Note: the PDK is modified. The flow below ran on ASAP7 with modified .lib files, in which the cells' delays, pin capacitances and power were randomly rescaled. The results are therefore not those of the original ASAP7. The other PDK files (.lef, .gds, wire RC) are unchanged.

===== src/rtl/mem8x8_arbiter_pkg.sv =====
// mem8x8_arbiter_pkg
//  Shared constants for the mem8x8 two-port arbiter: FSM state encodings and
//  requester IDs. Imported by the RTL and by the testbench.
//  Encoding 2'd3 is unused and recovers to IDLE.
package mem8x8_arbiter_pkg;

  localparam logic [1:0] IDLE   = 2'd0;
  localparam logic [1:0] ACCESS = 2'd1;
  localparam logic [1:0] DONE   = 2'd2;

  localparam logic GNT_A = 1'b0;
  localparam logic GNT_B = 1'b1;

endpackage


===== src/rtl/mem_arb_rr_pick.sv =====
// mem_arb_rr_pick
//  Combinational 2-way picker for the mem8x8 arbiter.
//  Ports:
//    req_a, req_b  in   requests from A and B
//    last_gnt      in   requester granted most recently (round-robin build only)
//    gnt_valid     out  at least one request is present
//    gnt_id        out  requester to grant (GNT_A / GNT_B)
//  Build option: MEM_ARB_FIXED_PRIO_EN selects fixed priority (A always wins a
//  conflict); last_gnt is then not present. Default is round-robin.
module mem_arb_rr_pick
  import mem8x8_arbiter_pkg::*;
(
  input  logic req_a,
  input  logic req_b,
`ifndef MEM_ARB_FIXED_PRIO_EN
  input  logic last_gnt,
`endif
  output logic gnt_valid,
  output logic gnt_id
);

  always_comb begin
    gnt_valid = req_a | req_b;
`ifdef MEM_ARB_FIXED_PRIO_EN
    gnt_id = req_a ? GNT_A : GNT_B;
`else
    // On a conflict, serve whoever was not served last.
    if (req_a && req_b) begin
      gnt_id = (last_gnt == GNT_A) ? GNT_B : GNT_A;
    end else begin
      gnt_id = req_a ? GNT_A : GNT_B;
    end
`endif
  end

endmodule


===== src/rtl/mem8x8_arbiter.sv =====
// mem8x8_arbiter
//  Shares one mem8x8 array between requesters A and B. In IDLE it picks a
//  requester, latches its op/address/data straight into the registered memory
//  pins, holds mem_sel for ACCESS_CYC cycles, captures read data on the edge
//  ending the access, then pulses the requester's ack for one cycle (DONE).
//  Ports:
//    clk, rst                      clock, asynchronous active-high reset
//    req_x, we_x, addr_x, wdata_x  request from A / B (held until ack_x)
//    ack_x, rdata_x                one-cycle completion pulse, read data
//    mem_sel, mem_op, mem_addr,    registered memory control pins
//    mem_din, mem_dout             write data out, read data in
//    busy                          1 whenever the FSM is not in IDLE
//  Build option: MEM_ARB_FIXED_PRIO_EN -> A always wins a conflict and no
//  last-grant state is kept. Default: round-robin.
module mem8x8_arbiter
  import mem8x8_arbiter_pkg::*;
#(
  parameter int ADDR_W     = 3,
  parameter int DATA_W     = 8,
  parameter int ACCESS_CYC = 2
) (
  input  logic              clk,
  input  logic              rst,
  input  logic              req_a,
  input  logic              we_a,
  input  logic [ADDR_W-1:0] addr_a,
  input  logic [DATA_W-1:0] wdata_a,
  output logic              ack_a,
  output logic [DATA_W-1:0] rdata_a,
  input  logic              req_b,
  input  logic              we_b,
  input  logic [ADDR_W-1:0] addr_b,
  input  logic [DATA_W-1:0] wdata_b,
  output logic              ack_b,
  output logic [DATA_W-1:0] rdata_b,
  output logic              mem_sel,
  output logic              mem_op,
  output logic [ADDR_W-1:0] mem_addr,
  output logic [DATA_W-1:0] mem_din,
  input  logic [DATA_W-1:0] mem_dout,
  output logic              busy
);

  localparam logic [3:0] LAST_CNT = 4'(ACCESS_CYC - 1);

  logic [1:0]        r_state;
  logic [3:0]        r_cnt;
  logic              r_gnt;
  logic              w_gnt_valid;
  logic              w_gnt_id;
  logic              w_we;
  logic [ADDR_W-1:0] w_addr;
  logic [DATA_W-1:0] w_wdata;

`ifndef MEM_ARB_FIXED_PRIO_EN
  logic r_last_gnt;
`endif

  mem_arb_rr_pick u_pick (
    .req_a     (req_a),
    .req_b     (req_b),
`ifndef MEM_ARB_FIXED_PRIO_EN
    .last_gnt  (r_last_gnt),
`endif
    .gnt_valid (w_gnt_valid),
    .gnt_id    (w_gnt_id)
  );

  // Request fields of the requester the picker selects this cycle.
  assign w_we    = (w_gnt_id == GNT_A) ? we_a    : we_b;
  assign w_addr  = (w_gnt_id == GNT_A) ? addr_a  : addr_b;
  assign w_wdata = (w_gnt_id == GNT_A) ? wdata_a : wdata_b;

  assign busy = (r_state != IDLE);

  // The memory pins double as the latched request: mem_op is the latched we,
  // mem_addr the latched address, mem_din the latched write data.
  always_ff @(posedge clk or posedge rst) begin
    if (rst) begin
      r_state    <= IDLE;
      r_cnt      <= 4'd0;
      r_gnt      <= GNT_A;
`ifndef MEM_ARB_FIXED_PRIO_EN
      r_last_gnt <= GNT_B;
`endif
      ack_a      <= 1'b0;
      ack_b      <= 1'b0;
      rdata_a    <= '0;
      rdata_b    <= '0;
      mem_sel    <= 1'b0;
      mem_op     <= 1'b0;
      mem_addr   <= '0;
      mem_din    <= '0;
    end else begin
      ack_a <= 1'b0;
      ack_b <= 1'b0;
      case (r_state)
        IDLE: begin
          if (w_gnt_valid) begin
            r_state    <= ACCESS;
            r_cnt      <= 4'd0;
            r_gnt      <= w_gnt_id;
`ifndef MEM_ARB_FIXED_PRIO_EN
            r_last_gnt <= w_gnt_id;
`endif
            mem_sel    <= 1'b1;
            mem_op     <= w_we;
            mem_addr   <= w_addr;
            mem_din    <= w_we ? w_wdata : '0;
          end
        end
        ACCESS: begin
          if (r_cnt == LAST_CNT) begin
            r_state  <= DONE;
            r_cnt    <= 4'd0;
            mem_sel  <= 1'b0;
            mem_op   <= 1'b0;
            mem_addr <= '0;
            mem_din  <= '0;
            // mem_dout is valid in this last access cycle.
            if (r_gnt == GNT_A) begin
              ack_a <= 1'b1;
              if (!mem_op) rdata_a <= mem_dout;
            end else begin
              ack_b <= 1'b1;
              if (!mem_op) rdata_b <= mem_dout;
            end
          end else begin
            r_cnt <= r_cnt + 4'd1;
          end
        end
        DONE: begin
          r_state <= IDLE;
        end
        default: begin
          r_state  <= IDLE;
          r_cnt    <= 4'd0;
          mem_sel  <= 1'b0;
          mem_op   <= 1'b0;
          mem_addr <= '0;
          mem_din  <= '0;
        end
      endcase
    end
  end

endmodule

===== config.mk =====
export PLATFORM = asap7
export DESIGN_NAME = mem8x8_arbiter
export DESIGN_NICKNAME = d
export VERILOG_FILES = /design/src/rtl/mem8x8_arbiter_pkg.sv /design/src/rtl/mem_arb_rr_pick.sv /design/src/rtl/mem8x8_arbiter.sv
export SDC_FILE = /design/constraint.sdc
export NUM_CORES = 1
export LEC_CHECK = 0
export ABC_CLOCK_PERIOD_IN_PS = 178
export BC_NLDM_LIB_FILES = /design/modified/asap7sc7p5t_AO_RVT_FF_nldm_211120.lib /design/modified/asap7sc7p5t_INVBUF_RVT_FF_nldm_220122.lib /design/modified/asap7sc7p5t_OA_RVT_FF_nldm_211120.lib /design/modified/asap7sc7p5t_SIMPLE_RVT_FF_nldm_211120.lib /design/modified/asap7sc7p5t_SEQ_RVT_FF_nldm_220123.lib
export BUFFER_PORTS_ARGS = -buffer_cell BUFx2_ASAP7_75t_R
export CAP_MARGIN = 30
export CORE_UTILIZATION = 53
export CORNER = BC
export CTS_BUF_LIST = BUFx4_ASAP7_75t_R
export DETAILED_ROUTE_END_ITERATION = 16
export GPL_ROUTABILITY_DRIVEN = 0
export GPL_TIMING_DRIVEN = 0
export PLACE_DENSITY = 0.83
export SLEW_MARGIN = 20
export SYNTH_ARGS = -nofsm -noshare
export SYNTH_HDL_FRONTEND = slang
export SYNTH_SLANG_ARGS = --single-unit

===== constraint.sdc =====
# times in ps, capacitances in fF
create_clock -name clk -period 178 [get_ports clk]
set_input_delay 35.6 -clock clk [delete_from_list [all_inputs] [get_ports clk]]
set_output_delay 35.6 -clock clk [all_outputs]
set_load 1 [all_outputs]

===== asap7_excerpts/config.mk =====
# Excerpt of asap7/config.mk
# A value set with ?= is a default, which the design's own settings replace.
export DONT_USE_CELLS          = *x1p*_ASAP7* *xp*_ASAP7*
export DONT_USE_CELLS          += SDF* ICG*
export IO_PLACER_H             ?= M4
export IO_PLACER_V             ?= M5
export MIN_ROUTING_LAYER       ?= M2
export MIN_CLK_ROUTING_LAYER   ?= M4
export MAX_ROUTING_LAYER       ?= M7

===== asap7_excerpts/tech.lef =====
# Excerpt of asap7/lef/asap7_tech_1x_201209.lef
LAYER M1
  TYPE ROUTING ;
  DIRECTION VERTICAL ;
  PITCH 0.036 ;
  WIDTH 0.018 ;
END M1
LAYER M2
  TYPE ROUTING ;
  DIRECTION HORIZONTAL ;
  WIDTH 0.018 ;
  PITCH 0.045 0.036 ;
END M2
LAYER M3
  TYPE ROUTING ;
  DIRECTION VERTICAL ;
  PITCH 0.036 ;
  WIDTH 0.018 ;
END M3
LAYER M4
  TYPE ROUTING ;
  DIRECTION HORIZONTAL ;
  PITCH 0.048 ;
  WIDTH 0.024 ;
END M4
LAYER M5
  TYPE ROUTING ;
  DIRECTION VERTICAL ;
  PITCH 0.048 ;
  WIDTH 0.024 ;
END M5
LAYER M6
  TYPE ROUTING ;
  DIRECTION HORIZONTAL ;
  PITCH 0.064 ;
  WIDTH 0.032 ;
END M6
LAYER M7
  TYPE ROUTING ;
  DIRECTION VERTICAL ;
  PITCH 0.064 ;
  WIDTH 0.032 ;
  TYPE ROUTING ;
  DIRECTION VERTICAL ;
END M7
# Excerpt of asap7/lef/asap7sc7p5t_28_R_1x_220121a.lef
SITE asap7sc7p5t
  CLASS CORE ;
  SIZE 0.054 BY 0.270 ;
END asap7sc7p5t

===== asap7_excerpts/setRC.tcl =====
# Excerpt of asap7/setRC.tcl
# kohm/um and fF/um, for estimates until the routed wires are extracted.
set_layer_rc -layer M2 -resistance 4.62311E-02 -capacitance 1.84542E-01
set_layer_rc -layer M3 -resistance 3.63251E-02 -capacitance 1.53955E-01
set_layer_rc -layer M4 -resistance 2.03083E-02 -capacitance 1.89434E-01
set_layer_rc -layer M5 -resistance 1.93005E-02 -capacitance 1.71593E-01
set_layer_rc -layer M6 -resistance 1.18619E-02 -capacitance 1.76146E-01
set_layer_rc -layer M7 -resistance 1.25311E-02 -capacitance 1.47030E-01
set_wire_rc -signal -resistance 3.23151E-02 -capacitance 1.73323E-01
set_wire_rc -clock -resistance 5.13971E-02 -capacitance 1.44549E-01

===== asap7_excerpts/modified/cells.lib =====
/* Modified .lib (not the original ASAP7 values) */
/* An excerpt, not the whole library; the values are the modified ones that the flow read. Cells:
   for some kinds of gate, the type with the most total area after synthesis (run 1). It also covers
   part of the worst setup path after synthesis (run 1). Some of that path's arcs have their delay
   table, with only the index points near the path's slews and loads. Further tables are examples,
   with their first few index points only. Units and nominal conditions, the same in each file, are
   given once. Other cells, attributes and tables are omitted. */
/* /design/modified/asap7sc7p5t_AO_RVT_FF_nldm_211120.lib (modified) */
library (asap7sc7p5t_AO_RVT_FF_nldm_211120) {
  delay_model : table_lookup;
  capacitive_load_unit (1,ff);
  leakage_power_unit : "1pW";
  time_unit : "1ps";
  voltage_unit : "1V";
  input_threshold_pct_fall : 50;
  input_threshold_pct_rise : 50;
  nom_voltage : 0.77;
  output_threshold_pct_fall : 50;
  output_threshold_pct_rise : 50;
  slew_lower_threshold_pct_fall : 10;
  slew_lower_threshold_pct_rise : 10;
  slew_upper_threshold_pct_fall : 90;
  slew_upper_threshold_pct_rise : 90;
  lu_table_template (delay_template_7x7_x1) {
    variable_1 : input_net_transition;
    variable_2 : total_output_net_capacitance;
  }
  power_lut_template (power_template_7x7_x1) {
    variable_1 : input_transition_time;
    variable_2 : total_output_net_capacitance;
  }
  cell (AO21x1_ASAP7_75t_R) {
    area : 0.08748;
    leakage_power () {
      value : 36.9068;
    }
    pin (Y) {
      direction : output;
      function : "(A1 * A2) + (B)";
      timing () {
        related_pin : "A1";
        timing_sense : positive_unate;
        timing_type : combinational;
        cell_rise (delay_template_7x7_x1) {
          index_1 ("5, 10, 20");
          index_2 ("0.72, 1.44, 2.88");
          values ( \
            "9.72135, 11.5147, 14.7269", \
            "10.4135, 12.2098, 15.4178", \
            "11.5596, 13.3888, 16.6308" \
          );
        }
      }
      internal_power () {
        related_pin : "B";
        when : "(!A1 * !A2)";
        rise_power (power_template_7x7_x1) {
          index_1 ("5, 10, 20");
          index_2 ("0.72, 1.44");
          values ( \
            "0.174388, 0.182592", \
            "0.166015, 0.172766", \
            "0.161112, 0.167231" \
          );
        }
      }
    }
    pin (A1) {
      direction : input;
      capacitance : 0.620008;
      rise_capacitance : 0.620008;
      fall_capacitance : 0.611597;
    }
    pin (A2) {
      direction : input;
      capacitance : 0.634173;
      rise_capacitance : 0.634173;
      fall_capacitance : 0.634001;
    }
    pin (B) {
      direction : input;
      capacitance : 0.634463;
      rise_capacitance : 0.626818;
      fall_capacitance : 0.634463;
    }
  }
}
/* /design/modified/asap7sc7p5t_INVBUF_RVT_FF_nldm_220122.lib (modified) */
library (asap7sc7p5t_INVBUF_RVT_FF_nldm_211120) {
  lu_table_template (delay_template_7x7_x1) {
    variable_1 : input_net_transition;
    variable_2 : total_output_net_capacitance;
  }
  power_lut_template (power_template_7x7_x1) {
    variable_1 : input_transition_time;
    variable_2 : total_output_net_capacitance;
  }
  cell (BUFx3_ASAP7_75t_R) {
    area : 0.08748;
    leakage_power () {
      value : 92.6302;
    }
    pin (Y) {
      direction : output;
      function : "A";
    }
    pin (A) {
      direction : input;
      capacitance : 0.804475;
      rise_capacitance : 0.804305;
      fall_capacitance : 0.804475;
    }
  }
  cell (BUFx6f_ASAP7_75t_R) {
    area : 0.1458;
    pin (Y) {
      direction : output;
      function : "A";
      timing () {
        related_pin : "A";
        timing_sense : positive_unate;
        timing_type : combinational;
        cell_fall (delay_template_7x7_x1) {
          index_1 ("20, 40");
          index_2 ("5.76, 11.52, 23.04");
          values ( \
            "19.8932, 22.8745, 28.2088", \
            "24.849, 27.9686, 33.418" \
          );
        }
      }
    }
    pin (A) {
      direction : input;
      capacitance : 1.54647;
      rise_capacitance : 1.54647;
      fall_capacitance : 1.54236;
    }
  }
  cell (INVx1_ASAP7_75t_R) {
    area : 0.04374;
    leakage_power () {
      value : 30.3331;
    }
    pin (Y) {
      direction : output;
      function : "!A";
      internal_power () {
        related_pin : "A";
        rise_power (power_template_7x7_x1) {
          index_1 ("5, 10");
          index_2 ("0.72, 1.44, 2.88");
          values ( \
            "0.259149, 0.2669, 0.273259", \
            "0.249516, 0.254181, 0.258902" \
          );
        }
      }
    }
    pin (A) {
      direction : input;
      capacitance : 0.923017;
      rise_capacitance : 0.922965;
      fall_capacitance : 0.923017;
    }
  }
  cell (INVx2_ASAP7_75t_R) {
    area : 0.05832;
    pin (Y) {
      direction : output;
      function : "!A";
      timing () {
        related_pin : "A";
        timing_sense : negative_unate;
        timing_type : combinational;
        cell_fall (delay_template_7x7_x1) {
          index_1 ("10, 20, 40");
          index_2 ("1.44, 2.88");
          values ( \
            "6.37135, 8.7783", \
            "8.01174, 11.224", \
            "10.0545, 14.3957" \
          );
        }
      }
    }
    pin (A) {
      direction : input;
      capacitance : 1.78261;
      rise_capacitance : 1.78131;
      fall_capacitance : 1.78261;
    }
  }
}
/* /design/modified/asap7sc7p5t_OA_RVT_FF_nldm_211120.lib (modified) */
library (asap7sc7p5t_OA_RVT_FF_nldm_211120) {
  lu_table_template (delay_template_7x7_x1) {
    variable_1 : input_net_transition;
    variable_2 : total_output_net_capacitance;
  }
  cell (OA21x2_ASAP7_75t_R) {
    area : 0.10206;
    leakage_power () {
      value : 87.6108;
    }
    pin (Y) {
      direction : output;
      function : "(A1 * B) + (A2 * B)";
      timing () {
        related_pin : "A2";
        timing_sense : positive_unate;
        timing_type : combinational;
        cell_fall (delay_template_7x7_x1) {
          index_1 ("20, 40");
          index_2 ("1.44, 2.88, 5.76");
          values ( \
            "13.1984, 14.7148, 17.2633", \
            "16.1065, 17.6861, 20.2963" \
          );
        }
      }
    }
    pin (A1) {
      direction : input;
      capacitance : 0.599806;
      rise_capacitance : 0.591816;
      fall_capacitance : 0.599806;
    }
    pin (A2) {
      direction : input;
      capacitance : 0.629035;
      rise_capacitance : 0.629035;
      fall_capacitance : 0.628968;
    }
    pin (B) {
      direction : input;
      capacitance : 0.617231;
      rise_capacitance : 0.617231;
      fall_capacitance : 0.610374;
    }
  }
}
/* /design/modified/asap7sc7p5t_SIMPLE_RVT_FF_nldm_211120.lib (modified) */
library (asap7sc7p5t_SIMPLE_RVT_FF_nldm_250407) {
  lu_table_template (delay_template_7x7) {
    variable_1 : input_net_transition;
    variable_2 : total_output_net_capacitance;
  }
  cell (AND3x1_ASAP7_75t_R) {
    area : 0.08748;
    cell_leakage_power : 29.6619;
    leakage_power () {
      value : 29.6619;
    }
    pin (Y) {
      direction : output;
      function : "(A * B * C)";
      timing () {
        related_pin : "A";
        timing_sense : positive_unate;
        timing_type : combinational;
        cell_rise (delay_template_7x7) {
          index_1 ("5, 10");
          index_2 ("0.72, 1.44, 2.88");
          values ( \
            "15.5534, 18.0812, 22.3976", \
            "16.7933, 19.3071, 23.6168" \
          );
        }
      }
    }
    pin (A) {
      direction : input;
      capacitance : 0.672922;
      rise_capacitance : 0.671995;
      fall_capacitance : 0.672922;
    }
    pin (B) {
      direction : input;
      capacitance : 0.63082;
      rise_capacitance : 0.63082;
      fall_capacitance : 0.619314;
    }
    pin (C) {
      direction : input;
      capacitance : 0.66478;
      rise_capacitance : 0.66478;
      fall_capacitance : 0.652482;
    }
  }
  cell (NAND2x1_ASAP7_75t_R) {
    area : 0.08748;
    cell_leakage_power : 33.5905;
    leakage_power () {
      value : 33.5905;
    }
    pin (Y) {
      direction : output;
      function : "(!A) + (!B)";
      timing () {
        related_pin : "A";
        timing_sense : negative_unate;
        timing_type : combinational;
        cell_rise (delay_template_7x7) {
          index_1 ("5, 10");
          index_2 ("0.72, 1.44");
          values ( \
            "4.80806, 6.04946", \
            "5.82427, 7.07308" \
          );
        }
      }
    }
    pin (A) {
      direction : input;
      capacitance : 1.01424;
      rise_capacitance : 1.01424;
      fall_capacitance : 0.982591;
    }
    pin (B) {
      direction : input;
      capacitance : 1.01572;
      rise_capacitance : 1.0142;
      fall_capacitance : 1.01572;
    }
  }
  cell (NOR2x1_ASAP7_75t_R) {
    area : 0.08748;
    cell_leakage_power : 21.5603;
    leakage_power () {
      value : 21.5603;
    }
    pin (Y) {
      direction : output;
      function : "(!A * !B)";
      timing () {
        related_pin : "A";
        timing_sense : negative_unate;
        timing_type : combinational;
        cell_rise (delay_template_7x7) {
          index_1 ("5, 10");
          index_2 ("0.72, 1.44, 2.88");
          values ( \
            "7.13901, 9.12662, 13.0141", \
            "8.42133, 10.4724, 14.3794" \
          );
        }
      }
    }
    pin (A) {
      direction : input;
      capacitance : 0.980496;
      rise_capacitance : 0.947475;
      fall_capacitance : 0.980496;
    }
    pin (B) {
      direction : input;
      capacitance : 0.993771;
      rise_capacitance : 0.993771;
      fall_capacitance : 0.992007;
    }
  }
  cell (OR3x1_ASAP7_75t_R) {
    area : 0.08748;
    cell_leakage_power : 55.3331;
    leakage_power () {
      value : 55.3331;
    }
    pin (Y) {
      direction : output;
      function : "(A) + (B) + (C)";
    }
    pin (A) {
      direction : input;
      capacitance : 0.647158;
      rise_capacitance : 0.647158;
      fall_capacitance : 0.645942;
    }
    pin (B) {
      direction : input;
      capacitance : 0.607055;
      rise_capacitance : 0.595445;
      fall_capacitance : 0.607055;
    }
    pin (C) {
      direction : input;
      capacitance : 0.639805;
      rise_capacitance : 0.626831;
      fall_capacitance : 0.639805;
    }
  }
  cell (OR5x1_ASAP7_75t_R) {
    area : 0.11664;
    pin (Y) {
      direction : output;
      function : "(A) + (B) + (C) + (D) + (E)";
      timing () {
        related_pin : "C";
        timing_sense : positive_unate;
        timing_type : combinational;
        cell_fall (delay_template_7x7) {
          index_1 ("10, 20");
          index_2 ("1.44, 2.88");
          values ( \
            "35.8892, 41.35", \
            "37.7886, 43.2468" \
          );
        }
      }
    }
    pin (A) {
      direction : input;
      capacitance : 0.561667;
      rise_capacitance : 0.561667;
      fall_capacitance : 0.559782;
    }
    pin (B) {
      direction : input;
      capacitance : 0.517253;
      rise_capacitance : 0.505973;
      fall_capacitance : 0.517253;
    }
    pin (C) {
      direction : input;
      capacitance : 0.515269;
      rise_capacitance : 0.503442;
      fall_capacitance : 0.515269;
    }
    pin (D) {
      direction : input;
      capacitance : 0.515671;
      rise_capacitance : 0.502925;
      fall_capacitance : 0.515671;
    }
    pin (E) {
      direction : input;
      capacitance : 0.556033;
      rise_capacitance : 0.542474;
      fall_capacitance : 0.556033;
    }
  }
  cell (TIEHIx1_ASAP7_75t_R) {
    area : 0.04374;
    cell_leakage_power : 0.389181;
    leakage_power () {
      value : 0.389181;
    }
    pin (H) {
      direction : output;
      function : "1";
    }
  }
}
/* /design/modified/asap7sc7p5t_SEQ_RVT_FF_nldm_220123.lib (modified) */
library (asap7sc7p5t_SEQ_RVT_FF_nldm_220123) {
  lu_table_template (delay_template_7x7) {
    variable_1 : input_net_transition;
    variable_2 : total_output_net_capacitance;
  }
  power_lut_template (passive_power_template_7x1) {
    variable_1 : input_transition_time;
  }
  cell (DFFASRHQNx1_ASAP7_75t_R) {
    area : 0.37908;
    leakage_power () {
      value : 169.697;
    }
    pin (QN) {
      direction : output;
      function : "IQN";
      timing () {
        related_pin : "CLK";
        timing_sense : non_unate;
        timing_type : rising_edge;
        cell_rise (delay_template_7x7) {
          index_1 ("5, 10, 20");
          index_2 ("2.88, 5.76, 11.52");
          values ( \
            "43.9901, 53.1842, 68.8241", \
            "45.4417, 54.6339, 70.3089", \
            "48.014, 57.2091, 72.8782" \
          );
        }
      }
    }
    pin (CLK) {
      direction : input;
      capacitance : 0.573593;
      rise_capacitance : 0.573593;
      fall_capacitance : 0.573372;
      internal_power () {
        when : "(!D * !RESETN * !SETN * !QN)";
        rise_power (passive_power_template_7x1) {
          index_1 ("5, 10, 20");
          values ( \
            "0.598755, 0.590091, 0.5817" \
          );
        }
      }
    }
    pin (D) {
      direction : input;
      capacitance : 0.710709;
      rise_capacitance : 0.710709;
      fall_capacitance : 0.707383;
    }
    pin (RESETN) {
      direction : input;
      capacitance : 0.915316;
      rise_capacitance : 0.915316;
      fall_capacitance : 0.912345;
    }
    pin (SETN) {
      direction : input;
      capacitance : 1.32748;
      rise_capacitance : 1.32481;
      fall_capacitance : 1.32748;
    }
    ff (IQN,IQNN) {
      clear : "!SETN";
      clocked_on : "CLK";
      next_state : "!D";
      preset : "!RESETN";
    }
  }
}

# results with the modified .lib
# Word level (Yosys, flattened, before mapping)
# Index checks and enable logic that the tools add are counted.
# Widths: inputs -> output; s select.
# op_classes
mux,30
add_sub_neg,1
eq_ne,5
bitwise_logic,4
n_reduce_logical,9
# ops
operator,count
$mux 8,4
$pmux 8 s3,1
$mux 1,13
$pmux 4 s3,1
$mux 3,3
$pmux 3 s3,1
$mux 4,2
$reduce_and 4->1,2
$pmux 1 s3,2
$reduce_and 2->1,3
$add 4x1->4 const B,1
$eq 4x1->1 const B,1
$mux 2,2
$pmux 2 s2,1
$not 1->1,3
$reduce_and 3->1,1
$eq 2x1->1 const B,1
$eq 2x2->1 const B,1
$logic_not 2->1,1
$ne 2x1->1 const B,1
$ne 2x2->1 const B,1
$reduce_bool 2->1,1
$logic_and 1x1->1,1
$or 1x1->1,1
# totals
word_cells,61
in_bits,36
out_inout_bits,32
reg_bits,39

# Depth between registers and ports, before layout
# Gate-level depths: netlist (run 1).
# logic_depth
word_depth,6
depth_mapped,6
depth_no_buf,5

# By module
# A second synthesis (run 1) with hierarchy kept.
# hier_totals
hier_cells,193
hier_area_um2,28.212
# modules_own_cells
module,seq_area_each_um2,n_inst,area_each_um2,cells_per_inst
mem8x8_arbiter,14.784,1,27.877,190
mem_arb_rr_pick,0.000,1,0.335,3

# Worst setup path before layout (run 1)
# No wires, ideal clock.
# synth_timing
path_kind,register to register
start,reg r_cnt[1]
end,reg rdata_a[0]
path_buffers,1
setup_time_ps,4.4
arrival_time_ps,163.4
period_less_slack_ps,167.8
stages_incl_launch_ff,6
required_time_ps,173.6
path_slack_ps,10.2
cell_sequence,DFFASRHQNx1 INVx2 OR5x1 BUFx6f OR3x2 OA21x2
# synth_between
elab_chain_len,2
# synth_rtl
element,line,text
"start, declared",mem8x8_arbiter.sv:47,logic [3:0] r_cnt;
"start signal, assigned",mem8x8_arbiter.sv:129,r_cnt <= r_cnt + 4'd1;
$eq 4x1->1,mem8x8_arbiter.sv:113,if (r_cnt == LAST_CNT) begin
$reduce_and 4->1 (no source line),n/a,
"end signal, assigned",mem8x8_arbiter.sv:123,if (!mem_op) rdata_a <= mem_dout;
"end, declared",mem8x8_arbiter.sv:29,"output logic [DATA_W-1:0] rdata_a,"
# Every way passes these cells.
# A chain may end at the register's enable or synchronous reset.

# Worst setup path in the final report (run 1)
# layout_timing
start,reg r_state[1]
end,reg rdata_a[0]
# layout_between
elab_chain_len,2
# layout_rtl
element,line,text
"start, declared",mem8x8_arbiter.sv:46,logic [1:0] r_state;
"start signal, assigned",mem8x8_arbiter.sv:80,r_state <= IDLE;
"start signal, assigned",mem8x8_arbiter.sv:100,r_state <= ACCESS;
"start signal, assigned",mem8x8_arbiter.sv:114,r_state <= DONE;
$eq 2x1->1,mem8x8_arbiter.sv:97,case (r_state)
$reduce_and 4->1 (no source line),n/a,
# Every way passes these cells.

# Cells and area after synthesis (run 1), for the excerpt's cell types
# synth_cell_usage
cell_type,count,area_um2
DFFASRHQNx1,39,14.784
AO21x1,20,1.750
INVx1,40,1.750
OA21x2,17,1.735
AND3x1,15,1.312
OR3x1,10,0.875
NAND2x1,5,0.437
NOR2x1,3,0.262
BUFx3,2,0.175
BUFx6f,1,0.146
OR5x1,1,0.117
INVx2,1,0.058
TIEHIx1,1,0.044
other types (10),26,3.047
total,181,26.492

# Slew, load and delay along the worst setup path after synthesis (run 1)
# No wires, ideal clock.
# synth_launch
path_kind,register to register
launch_clock_arrival_ps,0.0
# synth_path_arcs
cell_type,arc,edge_in_out,in_slew_ps,fanout,output_load_fF,arc_delay_ps,out_arrival_ps
DFFASRHQNx1,CLK->QN,rise->rise,0.0,4,4.00,46.1,46.1
INVx2,A->Y,rise->fall,32.1,3,1.73,10.0,56.2
OR5x1,C->Y,fall->fall,12.4,2,2.47,40.2,96.4
BUFx6f,A->Y,fall->fall,22.1,10,6.47,20.8,117.2
OR3x2,C->Y,fall->fall,10.3,8,5.03,33.7,150.9
OA21x2,A2->Y,fall->fall,20.4,1,0.71,12.5,163.4
# synth_path_end
arrival_time_ps,163.4
required_time_ps,173.6
path_slack_ps,10.2

# results with the modified .lib
==> results.sh, run 1 <==
export IMPL_outcome="completed"
export IMPL_fillers=254
export IMPL_cell_count_post_placement=336
export IMPL_postSynth_topFlopCell="DFFASRHQNx1"
export IMPL_pre_cts_ws_ps=-2.201
export IMPL_die_height_um=9.069
export IMPL_pin_count_of_the_biggest_net_entering_global_routing=40
export IMPL_cts_inserted_buffers=5
export IMPL_worstSkewPairLatency_ps=48
export IMPL_route_detailed_drc=0
export IMPL_synth_async_reset_ratio_pct=100.0
export IMPL_share_of_the_clock_period_used_by_the_worst_path_pct=99.06
export IMPL_synth_yosys_seq_area_share_pct=55.81
export IMPL_setup_repair_after_global_routing_missed_its_margin="yes"
export IMPL_critPathKind="flop to flop"
export IMPL_clock_transition_at_the_registers_of_the_reported_paths_ps=22
export IMPL_ant_nets=0
export IMPL_clock_root_buffer="BUFx4"
export IMPL_placement_io_buffers=67
export IMPL_hold_worst_slack_ps=7.194
export IMPL_tns_ps=0
export IMPL_post_route_worst_setup_slack_ps=1.680
export IMPL_reg2reg_path_depth=5
export IMPL_start_util_pct=55.91
export IMPL_maxSlewHeadroom_pct=47.62
export IMPL_drt_wl_total_um=580
export IMPL_clock_tree_htree_level_count=2
export IMPL_maxCapViolCount=0
export IMPL_grt_pass1_vias=2010
export IMPL_yosysWarningCount=1
export IMPL_ioPinCount=68
export IMPL_synth_cells=181
export IMPL_dr_iter_0_viols=51
export IMPL_dieArea_um2=82.25
export IMPL_report_final_slew_viol_count=0
export IMPL_core_area_um2=47.39
export IMPL_fmax_ghz=5.672
export IMPL_seqPwrFrac_pct=46.2
export IMPL_intPower_w=0.001608
export IMPL_dpl_hpwl_um=416
export IMPL_worst_setup_start_kind="flop"
export IMPL_layout_drive_gt1_share_pct=40.00
export IMPL_critical_path_endpoint_type="flop"
export IMPL_netSwitchingFraction_pct=28.18
export IMPL_period_minus_slack_ps=176.3
export IMPL_mappedNetlistArea_um2=26.49
export IMPL_critical_path_required_ps=222
export IMPL_timing_clock_skew_ps=3.395
export IMPL_crit_fanout=8
export IMPL_fin_nets=350
export IMPL_firstDrtPassIters=3
export IMPL_ff_latch_area_um2=14.78
export IMPL_clock_path_buffers=2
export IMPL_routed_via_count=2200
export IMPL_area_growth_pct=39.35
export IMPL_multi_input_comb_area_um2=9.390
export IMPL_power_switching_w=0.0006308
export IMPL_number_of_unique_standard_cell_types_used_by_synthesis=23
export IMPL_vdd_ir_drop_max_mv=11.99
export IMPL_tritoncts="done"
export IMPL_arrival_ps=221
export IMPL_first_pass_grt_wire_length_um=899
export IMPL_worstMarginPinSlew_ps=167.6
export IMPL_gr_usage_all_layers_pct=9.031
export IMPL_die_x_um=9.069
export IMPL_routed_via_density=6.027
export IMPL_power_per_cell_area_nw_per_um2=60640
export IMPL_placement_rows=25
export IMPL_wire_per_inst_um=1.589
export IMPL_clock_sinks=39
export IMPL_p_clk_share_pct=9.7
export IMPL_cellLeakagePower_nw=11.87
export IMPL_synth_avg_cell_area_um2=0.1464
export IMPL_overflow=0
export IMPL_stdcell_count=365
export IMPL_antenna_diode_count=0
export IMPL_min_delay_path_depth=3
export IMPL_p_comb_share_pct=44.1
export IMPL_hold_path_class="input port to flop"
export IMPL_setup_viol_count_final=0
export IMPL_utilization_pct=77.91
export IMPL_number_of_register_bits_inferred_by_synthesis=39
export IMPL_hold_viol_final=0
==> cells by family (layout without fill, tap and decap cells) <==
| group | after synthesis | after routing | synth area share (%) |
|---|---|---|---|
| other | 1 | 39 | 0.1651 |
| AO/OA/AOI/OAI | 53 | 53 | 21.30 |
| AND/OR/NAND/NOR | 42 | 42 | 14.14 |
| flip-flops | 39 | 39 | 55.81 |
| buffers and inverters | 46 | 142 | 8.586 |
==> sequential cells by signal, indices dropped and copies added (netlist names), 2 cells and up <==
register,count
r_cnt,4
rdata_a,8
rdata_b,8
r_state,2
mem_addr,3
mem_din,8
==> per-stage QoR <==
step | total power (W) | cell area (µm²)
3_5_place_dp | 0.001981 | 34.51
6_report | 0.002238 | 36.92
4_1_cts | 0.002200 | 36.51
3_3_place_gp | 0.001973 | 34.50
5_1_grt | 0.002294 | 36.92
2_1_floorplan | 0.001722 | 28.15
==> critical path: stages (launching register included) <==
cell and delay [ps]:
DFFASRHQNx1 55, INVx1 11, OR5x1 36, BUFx6f 20
OR3x2 35, OA21x2 13
==> Yosys cell counts, types with 3 or more instances <==
cell	n	area [µm²]
AND2x2	4	0.3499
AND3x1	15	1.312
AO21x1	20	1.750
AO221x1	8	1.166
AO22x1	4	0.5249
DFFASRHQNx1	39	14.78
INVx1	40	1.750
NAND2x1	5	0.4374
NOR2x1	3	0.2624
OA21x2	17	1.735
OR3x1	10	0.8748
==> final cells by class <==
class / instances / area share (%)
Inverter: 41 / 4.937
Multi-Input combinational cell: 95 / 25.43
Tap cell: 50 / 3.949
Tie cell: 39 / 4.621
Timing Repair Buffer: 89 / 17.93
Clock inverter: 3 / 0.4739
Sequential cell: 39 / 40.05
Buffer: 4 / 1.224
Clock buffer: 5 / 1.382
==> placed cells by master, fill, tap and decap left out, types with 4 or more instances in the layout <==
cell type,Yosys,final
AND3x1,15,15
AND2x2,4,4
DFFASRHQNx1,39,39
BUFx2,2,85
INVx1,40,40
OR3x1,10,10
BUFx3,2,5
OA21x2,17,17
BUFx4,0,5
NAND2x1,5,5
TIEHIx1,1,39
AO22x1,4,4
AO221x1,8,8
AO21x1,20,20
==> power by group through the flow <==
stage / registers [W] / clock network (W) / logic [W]
CTS: 0.00104 / 0.000219 / 0.000943
finish: 0.00103 / 0.000218 / 0.000987
global route: 0.00104 / 0.000228 / 0.00103
floorplan: 0.00105 / 0 / 0.000670
global placement: 0.00106 / 0 / 0.000915
detailed placement: 0.00106 / 0 / 0.000921
==> worst paths after layout <==
kind,from,end,slack [ps]
max in group asynchronous,rst,r_last_gnt,95
setup reg to reg,r_state[1],rdata_a[0],2
min in group asynchronous,rst,mem_din[1],20
hold / removal,addr_b[2],mem_addr[2],7
setup / recovery,r_state[1],rdata_a[0],2
hold reg to reg,r_last_gnt,r_last_gnt,37
==> repair_timing <==
action / in CTS / in global routing
gates cloned: 0 / 1
pin swaps: 0 / 1
setup endpoints to repair: 14 / 24
setup buffers: 1 / 4
hold endpoints to repair: 16 / 0
hold buffers: 16 / 0
gates resized for setup: 1 / 0
==> routing by layer <==
layer / share of wire (%) / vias up / track usage (%) / wire (µm)
M7: 0 / - / 0 / 0
M4: 9.8 / 56 / 3.154 / 57
M3: 46 / 158 / 17.00 / 267
M2: 33 / 1155 / 18.83 / 193
M5: 11 / 0 / 5.736 / 62
M1: - / 831 / - / -
M6: 0 / 0 / 0 / 0
No activity file was read; power rests on OpenSTA's default activity.
==> run 2, diff against run 1 <==
--- a/config.mk
+++ b/config.mk
@@ -9,14 +9,16 @@
 export BC_NLDM_LIB_FILES = /design/modified/asap7sc7p5t_AO_RVT_FF_nldm_211120.lib /design/modified/asap7sc7p5t_INVBUF_RVT_FF_nldm_220122.lib /design/modified/asap7sc7p5t_OA_RVT_FF_nldm_211120.lib /design/modified/asap7sc7p5t_SIMPLE_RVT_FF_nldm_211120.lib /design/modified/asap7sc7p5t_SEQ_RVT_FF_nldm_220123.lib
 export BUFFER_PORTS_ARGS = -buffer_cell BUFx2_ASAP7_75t_R
 export CAP_MARGIN = 30
-export CORE_UTILIZATION = 53
+export CORE_UTILIZATION = 54
 export CORNER = BC
 export CTS_BUF_LIST = BUFx4_ASAP7_75t_R
 export DETAILED_ROUTE_END_ITERATION = 16
 export GPL_ROUTABILITY_DRIVEN = 0
 export GPL_TIMING_DRIVEN = 0
-export PLACE_DENSITY = 0.83
+export PLACE_DENSITY = 0.84
 export SLEW_MARGIN = 20
 export SYNTH_ARGS = -nofsm -noshare
 export SYNTH_HDL_FRONTEND = slang
+export SYNTH_HIERARCHICAL = 1
+export SYNTH_MINIMUM_KEEP_SIZE = 0
 export SYNTH_SLANG_ARGS = --single-unit
# results with the modified .lib
==> run 2 against run 1 <==
Net effect:
- sequential share of layout area is 0.96 points lower
- flip-flop and latch count stayed put
- register-to-register slack better by 12 ps
- critical path type is now flop to output pin
- critical endpoint is now busy
==> results.sh, run 2 <==
export IMPL_wire_per_inst_um=1.546
export IMPL_critical_path_required_ps=142
export IMPL_setup_viol_count_final=0
export IMPL_adder_cell_share_of_the_synthesized_area_pct=0
export IMPL_tritoncts="done"
export IMPL_combinational_family_with_the_most_area_after_synthesis="compound AO/OA/AOI/OAI gates"
export IMPL_clock_root_buffer="BUFx4"
export IMPL_synth_avg_cell_area_um2=0.1462
export IMPL_gr_usage_all_layers_pct=8.582
export IMPL_route_detailed_drc=0
export IMPL_yosys_area_share_simple_pct=14.06
export IMPL_hold_worst_slack_ps=7.838
export IMPL_p_comb_share_pct=46.0
export IMPL_share_of_the_clock_period_used_by_the_worst_path_pct=95.70
export IMPL_maxSlewHeadroom_pct=50.33
export IMPL_crit_fanout=9
export IMPL_area_growth_pct=34.06
export IMPL_synth_area_leader_cell="DFFASRHQNx1"
export IMPL_p_clk_share_pct=10.2
export IMPL_period_minus_slack_ps=170.3
export IMPL_synth_async_reset_ratio_pct=100.0
export IMPL_overflow=0
export IMPL_antenna_diode_count=0
export IMPL_worstMarginPinSlew_ps=159.0
export IMPL_clock_sinks=39
export IMPL_synth_area_leaders="DFFASRHQNx1, AO21x1, AND2x2, INVx1, OA21x2"
export IMPL_intPower_w=0.001670
export IMPL_report_final_slew_viol_count=0
export IMPL_most_frequent_cell_after_synthesis="INVx1"
export IMPL_dpl_hpwl_um=428.6
export IMPL_synth_cells=193
export IMPL_mappedNetlistArea_um2=28.21
export IMPL_vdd_ir_drop_max_mv=12.41
export IMPL_tns_ps=0
export IMPL_fmax_ghz=5.871
export IMPL_synth_yosys_seq_area_share_pct=52.40
export IMPL_ant_nets=0
export IMPL_netSwitchingFraction_pct=27.80
export IMPL_dr_iter_0_viols=46
export IMPL_clock_path_buffers=2
export IMPL_max_stage_delay_ps=43
export IMPL_pin_count_of_the_biggest_net_entering_global_routing=40
export IMPL_power_per_cell_area_nw_per_um2=61170
export IMPL_start_util_pct=55.96
export IMPL_dieArea_um2=85.16
export IMPL_final_common_cell="BUFx2"
export IMPL_clock_tree_htree_level_count=2
export IMPL_die_height_um=9.228
export IMPL_layout_drive_gt1_share_pct=43.67
export IMPL_path_cells="BUFx6f -> NAND2x1 -> BUFx2"
export IMPL_number_of_register_bits_inferred_by_synthesis=39
export IMPL_placement_io_buffers=67
export IMPL_post_synth_xor_area_fraction_pct=0.5685
export IMPL_cts_inserted_buffers=5
export IMPL_fin_nets=351
export IMPL_setup_repair_after_global_routing_missed_its_margin="no"
export IMPL_power_switching_w=0.0006430
export IMPL_mostFrequentLayoutCells="BUFx2, INVx1, DFFASRHQNx1, TIEHIx1, AO21x1"
export IMPL_power_w=0.002313
export IMPL_grt_pass1_vias=2128
export IMPL_timing_clock_skew_ps=3.318
export IMPL_drt_wl_total_um=569
export IMPL_firstDrtPassIters=2
export IMPL_synth_compound_gate_area_share_pct=23.98
export IMPL_number_of_unique_standard_cell_types_used_by_synthesis=27
export IMPL_hold_path_class="input port to flop"
export IMPL_utilization_pct=75.01
export IMPL_synth_cells_most_frequent="INVx1, DFFASRHQNx1, AO21x1, AND2x2, OA21x2"
export IMPL_cellLeakagePower_nw=12.15
export IMPL_seqPwrFrac_pct=43.9
export IMPL_clock_transition_at_the_registers_of_the_reported_paths_ps=21
export IMPL_worst_setup_start_kind="flop"
export IMPL_outcome="completed"
export IMPL_postSynth_topFlopCell="DFFASRHQNx1"
export IMPL_first_pass_grt_wire_length_um=940
export IMPL_ff_latch_area_um2=14.78
export IMPL_critical_path_endpoint_type="output pin"
export IMPL_core_area_um2=50.42
export IMPL_die_x_um=9.228
export IMPL_routed_via_count=2182
export IMPL_fillers=270
export IMPL_cpMaxStageDelayCell="DFFASRHQNx1"
export IMPL_largest_registers="mem_din (8), rdata_a (8), rdata_b (8)"
export IMPL_yosysWarningCount=33
export IMPL_critPathKind="flop to output pin"
export IMPL_multi_input_comb_area_um2=10.89
export IMPL_ioPinCount=68
export IMPL_hold_viol_final=0
export IMPL_arrival_ps=135
export IMPL_synth_top_area_share_pct=52.40
export IMPL_routed_via_density=5.929
export IMPL_maxCapViolCount=0
export IMPL_placement_rows=26
export IMPL_worstSkewPairLatency_ps=48
==> run 2: changes by cell type after synthesis, moves of 5 or more <==
| cell | previous run | this run |
|---|---|---|
| AND2x2 | 4 | 22 |
| AO221x1 | 8 | 3 |
| AO32x1 | 1 | 9 |
| AND3x1 | 15 | 5 |
| AO21x1 | 20 | 33 |
| OR3x1 | 10 | 1 |
==> run 2: final cells by class <==
class / count / area share [%]
plain buffers: 6 / 1.735
flip-flops and latches: 39 / 39.09
inverters: 41 / 4.896
clock inverters: 1 / 0.1542
multi-input cells: 106 / 28.80
clock buffers: 7 / 1.889
repair buffers: 77 / 14.92
tie cells: 39 / 4.510
well taps: 52 / 4.009
==> run 2: path summary, 6_finish.rpt <==
| kind | start | endpoint | slack, ps | cells past startpoint |
|---|---|---|---|---|
| max reg2reg | r_state[0] | rdata_a[5] | 13 | 6 |
| min reg2reg | r_last_gnt | r_last_gnt | 37 | 1 |
| min in group asynchronous | rst | ack_b | 27 | 2 |
| min | addr_a[1] | mem_addr[1] | 8 | 3 |
| max in group asynchronous | rst | r_last_gnt | 92 | 2 |
| max | r_state[0] | busy | 8 | 3 |
==> run 2: worst max-delay path: cells and delay by family, from the launching register on <==
kind	cells	cell delay (ps)
flip-flops	1	43
AND/OR/NAND/NOR	1	6
buffers and inverters	2	37
==> run 2: power groups by stage <==
stage               clock, W  sequential [W]  combinational, W
floorplan                  0         0.00104          0.000786
global placement           0         0.00104           0.00102
detailed placement         0         0.00104           0.00104
CTS                 0.000236         0.00102           0.00105
global route        0.000244         0.00102           0.00111
finish              0.000235         0.00102           0.00106
==> run 2: metrics by stage <==
| stage | cells | instance area, µm² | setup slack [ps] |
|---|---|---|---|
| finish | 368 | 37.82 | 7.659 |
| global route | 368 | 37.82 | 4.796 |
| CTS | 367 | 37.73 | 3.420 |
| detailed placement | 350 | 36.29 | 18.56 |
| global placement | 350 | 36.28 | -32.16 |
| floorplan | 231 | 29.87 | 8.079 |
==> run 2: cells by family (layout without fill, tap and decap cells) <==
family                 count (synthesis)  after routing
other                                  1             39
buffers and inverters                 47            132
XOR/XNOR                               1              1
AO/OA/AOI/OAI                         67             67
AND/OR/NAND/NOR                       38             38
flip-flops                            39             39
==> run 2: per-layer routing <==
layer / GRT usage [%] / routed length, µm / up-vias / share of wire (%)
M2: 17.22 / 196 / 1144 / 34
M5: 4.868 / 47 / 0 / 8.3
M6: 0 / 0 / 0 / 0
M3: 16.83 / 273 / 142 / 48
M7: 0 / 0 / - / 0
M1: - / - / 844 / -
M4: 3.376 / 51 / 52 / 9.0
==> run 2: repair_timing <==
action,CTS,global route
hold endpoints to repair,16,0
setup buffers,1,1
endpoints found under the setup margin,1,1
hold buffers,8,0
gates resized for setup,0,0
